===== config.mk =====
export PLATFORM = asap7
export DESIGN_NAME = l1_mshr
export DESIGN_NICKNAME = d
export VERILOG_FILES = /design/src/rtl/l1_mshr.sv
export SDC_FILE = /design/constraint.sdc
export NUM_CORES = 2
export LEC_CHECK = 0
export ABC_AREA = 1
export BUFFER_PORTS_ARGS = -buffer_cell BUFx2_ASAP7_75t_R
export CAP_MARGIN = 20
export CORE_MARGIN = 1.2
export CORE_UTILIZATION = 40
export CORNER = TC
export DETAILED_ROUTE_END_ITERATION = 6
export GPL_TIMING_DRIVEN = 0
export PLACE_DENSITY = 0.58
export SLEW_MARGIN = 20
export SYNTH_ARGS = -nofsm -noshare
export SYNTH_HDL_FRONTEND = slang
export SYNTH_SLANG_ARGS = --single-unit

===== constraint.sdc =====
# times in ps, capacitances in fF
create_clock -name clk_in -period 950 [get_ports clk_in]
set_input_delay 47.5 -clock clk_in [delete_from_list [all_inputs] [get_ports clk_in]]
set_output_delay 47.5 -clock clk_in [all_outputs]
set_load 2 [all_outputs]

===== src/rtl/l1_mshr.sv =====
// Miss status holding register file between the L1 cache and the next level.
// Define MSHR_MERGE_EN to enable the line-address CAM that merges secondary misses.
module l1_mshr #(
    parameter int W        = 64,
    parameter int B        = 64,
    parameter int N        = 4,
    parameter int MAXMERGE = 4,
    localparam int CW      = $clog2(MAXMERGE + 1)
) (
    input  logic             clk_in,
    input  logic             rst_N_in,
    input  logic             miss_valid_in,
    input  logic [W-1:0]     miss_addr_in,
    output logic             miss_ready_out,
    output logic             mem_req_valid_out,
    output logic [W-1:0]     mem_req_addr_out,
    input  logic             mem_req_ready_in,
    input  logic             mem_resp_valid_in,
    input  logic [8*B-1:0]   mem_resp_data_in,
    output logic             fill_valid_out,
    output logic [W-1:0]     fill_addr_out,
    output logic [8*B-1:0]   fill_data_out,
    output logic [CW-1:0]    fill_count_out,
    input  logic             fill_ready_in,
    output logic             full_out,
    output logic             err_out
);
    localparam int LB = $clog2(B);
    localparam int LW = W - LB;
    localparam int PW = $clog2(N);
    localparam logic [PW:0] OCC_FULL = (PW + 1)'(N);

    typedef enum logic [1:0] {FREE, PENDING, ISSUED, FILLED} entryState_e;

    entryState_e      r_state [N];
    logic [LW-1:0]    r_line  [N];
    logic [CW-1:0]    r_count [N];
    logic [8*B-1:0]   r_data  [N];
    logic [PW-1:0]    r_allocPtr, r_issuePtr, r_respPtr, r_retirePtr;
    logic [PW:0]      r_occ;
    logic             r_err;

    logic [LW-1:0]    w_missLine;
    logic             w_full, w_alloc, w_issue, w_respOk, w_retire;
    logic             w_unused;

    assign w_missLine = miss_addr_in[W-1:LB];
    assign w_unused   = &{1'b0, miss_addr_in[LB-1:0]};
    assign w_full     = (r_occ == OCC_FULL);

`ifdef MSHR_MERGE_EN
    logic             w_match, w_canMerge, w_merge;
    logic [PW-1:0]    w_matchIdx;

    // At most one live entry per line exists, so the match is unique.
    always_comb begin
        w_match    = 1'b0;
        w_matchIdx = '0;
        for (int i = 0; i < N; i++) begin
            if (r_state[i] != FREE && r_line[i] == w_missLine) begin
                w_match    = 1'b1;
                w_matchIdx = PW'(i);
            end
        end
    end

    assign w_canMerge     = w_match &&
                            (r_state[w_matchIdx] == PENDING || r_state[w_matchIdx] == ISSUED) &&
                            (r_count[w_matchIdx] < CW'(MAXMERGE));
    assign miss_ready_out = w_match ? w_canMerge : !w_full;
    assign w_merge        = miss_valid_in && w_canMerge;
    assign w_alloc        = miss_valid_in && !w_match && !w_full;
`else
    assign miss_ready_out = !w_full;
    assign w_alloc        = miss_valid_in && !w_full;
`endif

    assign w_issue  = mem_req_valid_out && mem_req_ready_in;
    assign w_respOk = mem_resp_valid_in && (r_state[r_respPtr] == ISSUED);
    assign w_retire = fill_valid_out && fill_ready_in;

    // Each event targets an entry in a distinct state, so writes never collide.
    always_ff @(posedge clk_in or negedge rst_N_in) begin
        if (!rst_N_in) begin
            for (int i = 0; i < N; i++) begin
                r_state[i] <= FREE;
                r_line[i]  <= '0;
                r_count[i] <= '0;
                r_data[i]  <= '0;
            end
            r_allocPtr  <= '0;
            r_issuePtr  <= '0;
            r_respPtr   <= '0;
            r_retirePtr <= '0;
            r_occ       <= '0;
            r_err       <= 1'b0;
        end else begin
            if (w_alloc) begin
                r_state[r_allocPtr] <= PENDING;
                r_line[r_allocPtr]  <= w_missLine;
                r_count[r_allocPtr] <= CW'(1);
                r_allocPtr          <= r_allocPtr + 1'b1;
            end
`ifdef MSHR_MERGE_EN
            if (w_merge) begin
                r_count[w_matchIdx] <= r_count[w_matchIdx] + 1'b1;
            end
`endif
            if (w_issue) begin
                r_state[r_issuePtr] <= ISSUED;
                r_issuePtr          <= r_issuePtr + 1'b1;
            end
            if (w_respOk) begin
                r_state[r_respPtr] <= FILLED;
                r_data[r_respPtr]  <= mem_resp_data_in;
                r_respPtr          <= r_respPtr + 1'b1;
            end else if (mem_resp_valid_in) begin
                r_err <= 1'b1;
            end
            if (w_retire) begin
                r_state[r_retirePtr] <= FREE;
                r_retirePtr          <= r_retirePtr + 1'b1;
            end
            if (w_alloc && !w_retire) begin
                r_occ <= r_occ + 1'b1;
            end else if (!w_alloc && w_retire) begin
                r_occ <= r_occ - 1'b1;
            end
        end
    end

    assign mem_req_valid_out = (r_state[r_issuePtr] == PENDING);
    assign mem_req_addr_out  = {r_line[r_issuePtr], {LB{1'b0}}};
    assign fill_valid_out    = (r_state[r_retirePtr] == FILLED);
    assign fill_addr_out     = {r_line[r_retirePtr], {LB{1'b0}}};
    assign fill_data_out     = r_data[r_retirePtr];
    assign fill_count_out    = r_count[r_retirePtr];
    assign full_out          = w_full;
    assign err_out           = r_err;
endmodule

==> flow_metrics.py <==
metrics = {
    "run_status": {
        "status": "finished clean",
    },
    "sta": {
        "worst_pin_slew_ps": 220,
        "tns_ps": 0,
        "finalSetupViolations": 0,
        "hold_viol": 0,
        "final.min_clock_period_ps": 732,
        "whs_ps": 6.33,
        "max_slew_margin": 0.313,
        "clock.fmax_mhz": 1370,
        "clock_skew_ps": 16.3,
        "rsz0062_at_grt": "false",
        "finalWorstSetupSlack_ps": 218,
        "maxSlewViolCount": 0,
        "finalCritPeriodShare": 0.771,
    },
    "placed_design": {
        "globalplace.congestion": 0.595,
        "pre_cts_slack_ps": 366,
        "placed_area_sq_mm": 0.00230,
        "place_hpwl_um": 49800,
        "portBuffers": 699,
    },
    "clock_network": {
        "hold_buffers": 3722,
        "clk_path_buf_depth": 4,
        "numCtsBuffers": 148,
        "h-tree-depth": 4,
        "cts_tree": "built",
        "clkTransAtPathRegs_ps": 19,
        "clock_latency_ps": 133,
        "cts_setup_buffers": 0,
        "cts_sinks": 2312,
        "ctsRootBufferMaster": "BUFx16f",
        "cts-resized-gates": 0,
    },
    "routing": {
        "wl_per_cell_um": 3.15,
        "wl_m4_um": 9030,
        "wl_m3_um": 34500,
        "via_per_inst": 7.52,
        "drt_wl_total_um": 70800,
        "ant_nets": 0,
        "detail_route.first_pass.iterations": 5,
        "drc": 0,
        "vias": 168984,
        "drtIter0Drc": 3510,
        "drt-m2-wl_um": 25400,
    },
    "floorplan": {
        "ios": 1230,
        "die_area_sq_mm": 0.00562,
        "rows": 268,
        "core-area_sq_mm": 0.00525,
        "initial_utilization": 0.402,
        "die_w_um": 75.0,
        "die_h_um": 75.0,
    },
    "finish": {
        "area_growth_pct": 26.4,
        "drive_above_1_share": 0.307,
        "final_cell_area_sq_mm": 0.00266,
        "nNetsFinal": 22133,
        "final_cell_mix": "5,881 x BUFx2, 2,385 x INVx1, 2,312 x DFFASRHQNx1, 2,312 x TIEHIx1, 2,076 x NAND2x1",
        "n_antenna_cell": 0,
        "final_common_cell": "BUFx2",
    },
    "yosys": {
        "synth_flop_cell": "DFFASRHQNx1",
        "post_synth.cell_area_avg_sq_um": 0.146,
        "synth_comb_area_leader": "simple AND/OR/NAND/NOR gates",
        "syn-cell-area_sq_mm": 0.00211,
        "yosysWarningCount": 1,
        "synth-simple-area-share": 0.254,
        "synth_compound_area_frac": 0.208,
        "synth_xor_area_frac": 0.000609,
        "synth_fa_ha_area_frac": 0.0000969,
        "async_flop_share": 1.00,
        "yosysSeqAreaShare": 0.416,
        "ys_types": 31,
        "ys_seq_elements": 2312,
        "synth_cells": 14470,
    },
    "critical_path": {
        "crit_start": "rst_N_in",
        "critPathBufInv": 17,
        "cp_slowest_cell": "BUFx24",
        "worstSetupEndpointType": "asynchronous set/reset pin",
        "cp_top_family": "buffers and inverters",
        "critPathMaxFanout": 72,
        "cp_data_arrival_time_ps": 877,
        "slowest_delay_ps": 61,
        "cp.required_ps": 1095,
        "r2r-start": "r_respPtr[1]",
        "cp_common_cell": "BUFx24",
        "crit_chain": "BUFx2 -> BUFx2 -> BUFx2 -> BUFx2 -> BUFx2 -> BUFx8 -> BUFx2 -> BUFx2 -> BUFx24 -> BUFx24 -> BUFx24 -> BUFx24 -> BUFx24 -> BUFx24 -> BUFx24 -> BUFx24 -> BUFx24",
        "critPathKind": "input pin to asynchronous set/reset pin",
        "start_kind": "input pin",
    },
    "global_routing": {
        "grt_pass1_wl_um": 99000,
        "first_global_vias": 146468,
        "overflow": 0,
        "use_m3": 0.297,
        "grtUsagem2": 0.339,
        "m4_usage": 0.0510,
        "grt_max_degree": 77,
        "grt.total_usage": 0.146,
        "grt_busiest_layer": "M2",
    },
    "power": {
        "p_per_area_mw_per_mm2": 7260,
        "leakagePower_nw": 1800,
        "ir_drop_mv": 2.67,
    },
    "hold_path": {
        "min_from": "mem_req_ready_in",
        "hold_path.class": "input pin to flop",
    },
    "run": {
        "maxCapViolations": 0,
    },
}
per-layer routing:
layer  vias to the layer above  share of wire
M5                          26          0.027
M2                       97055           0.36
M6                           2        0.00051
M4                        1218           0.13
M7                           -       0.000042
M3                       11947           0.49
M1                       58736              -
state kept, by name, indices dropped and copies added, names as in the netlist:
register and count:
r_issuePtr 2, r_respPtr 2, r_occ 3, r_state 8, r_data 2048, r_retirePtr 2, r_count 12, err_out 1
r_allocPtr 2, r_line 232
cell type report:
cell class | instances | area, sq um
well taps | 806 | 23.5
repair buffers | 4608 | 350
plain buffers | 1762 | 150
multi-input cells | 8006 | 976
clock buffers | 232 | 77.4
flip-flops and latches | 2312 | 876
clock inverters | 27 | 4.10
tie cells | 2324 | 102
fillers | 27654 | 2580
inverters | 2388 | 104
path summary, 6_finish.rpt:
path / cells past startpoint / slack (ps) / endpoint
min reg2reg: 1 / 60 / r_count[5]
max in group clk_in: 7 / 304 / fill_data_out[237]
min: 6 / 6 / r_state[2]
max: 17 / 218 / r_data[1389]
max reg2reg: 8 / 375 / r_data[1911]
min in group asynchronous: 8 / 38 / r_data[1065]
where the power goes:
part	total, mW	switching [mW]	leakage [nW]	internal (mW)
registers	4.93	0.406	377	4.53
logic	11.5	7.56	1290	3.89
clock network	2.97	1.14	127	1.82
total	19.3	9.11	1800	10.2
worst register-to-register path, stage delays in order (launching register included):
cell and delay, ps:
DFFASRHQNx1 91, AND2x2 46, BUFx2 50, INVx1 129, BUFx2 102, BUFx2 83
OAI21x1 20, NAND2x1 16, BUFx2 19
cells by family (layout without fill, tap and decap cells):
logic type                 count (synthesis)  after routing
and+or+nand+nor                         4417           4417
adders and majority gates                  1              1
buffers and inverters                   4150           9017
AOI/OAI and AO/OA                       3580           3580
xor gates and xnor gates                   8              8
other                                      2           2324
DFF                                     2312           2312
synth_stat cells (all sizes together) (3+ instances only):
master / n / area, sq um
OAI21: 2060 / 240
AOI21: 19 / 2.22
AND3: 3 / 0.262
AO22: 633 / 83.1
NOR3: 3 / 0.481
AO221: 631 / 92.0
AO21: 232 / 20.3
XOR2: 8 / 1.28
DFFASRHQN: 2312 / 876
AOI22: 5 / 0.729
NOR2: 267 / 23.5
INV: 2388 / 104
NAND2: 2078 / 182
BUF: 1762 / 150
NAND3: 2050 / 329
AND2: 15 / 1.37
stage by stage:
stage | std cells | total power, mW | util
2_1_floorplan | 16792 | 12.9 | -
3_3_place_gp | 18297 | 15.9 | 0.435
3_5_place_dp | 18334 | 15.7 | 0.438
4_1_cts | 22315 | 19.3 | 0.505
5_1_grt | 22465 | 19.9 | 0.508
6_report | 22465 | 19.3 | 0.508
Note: power is estimated with default switching activity, not from simulation.
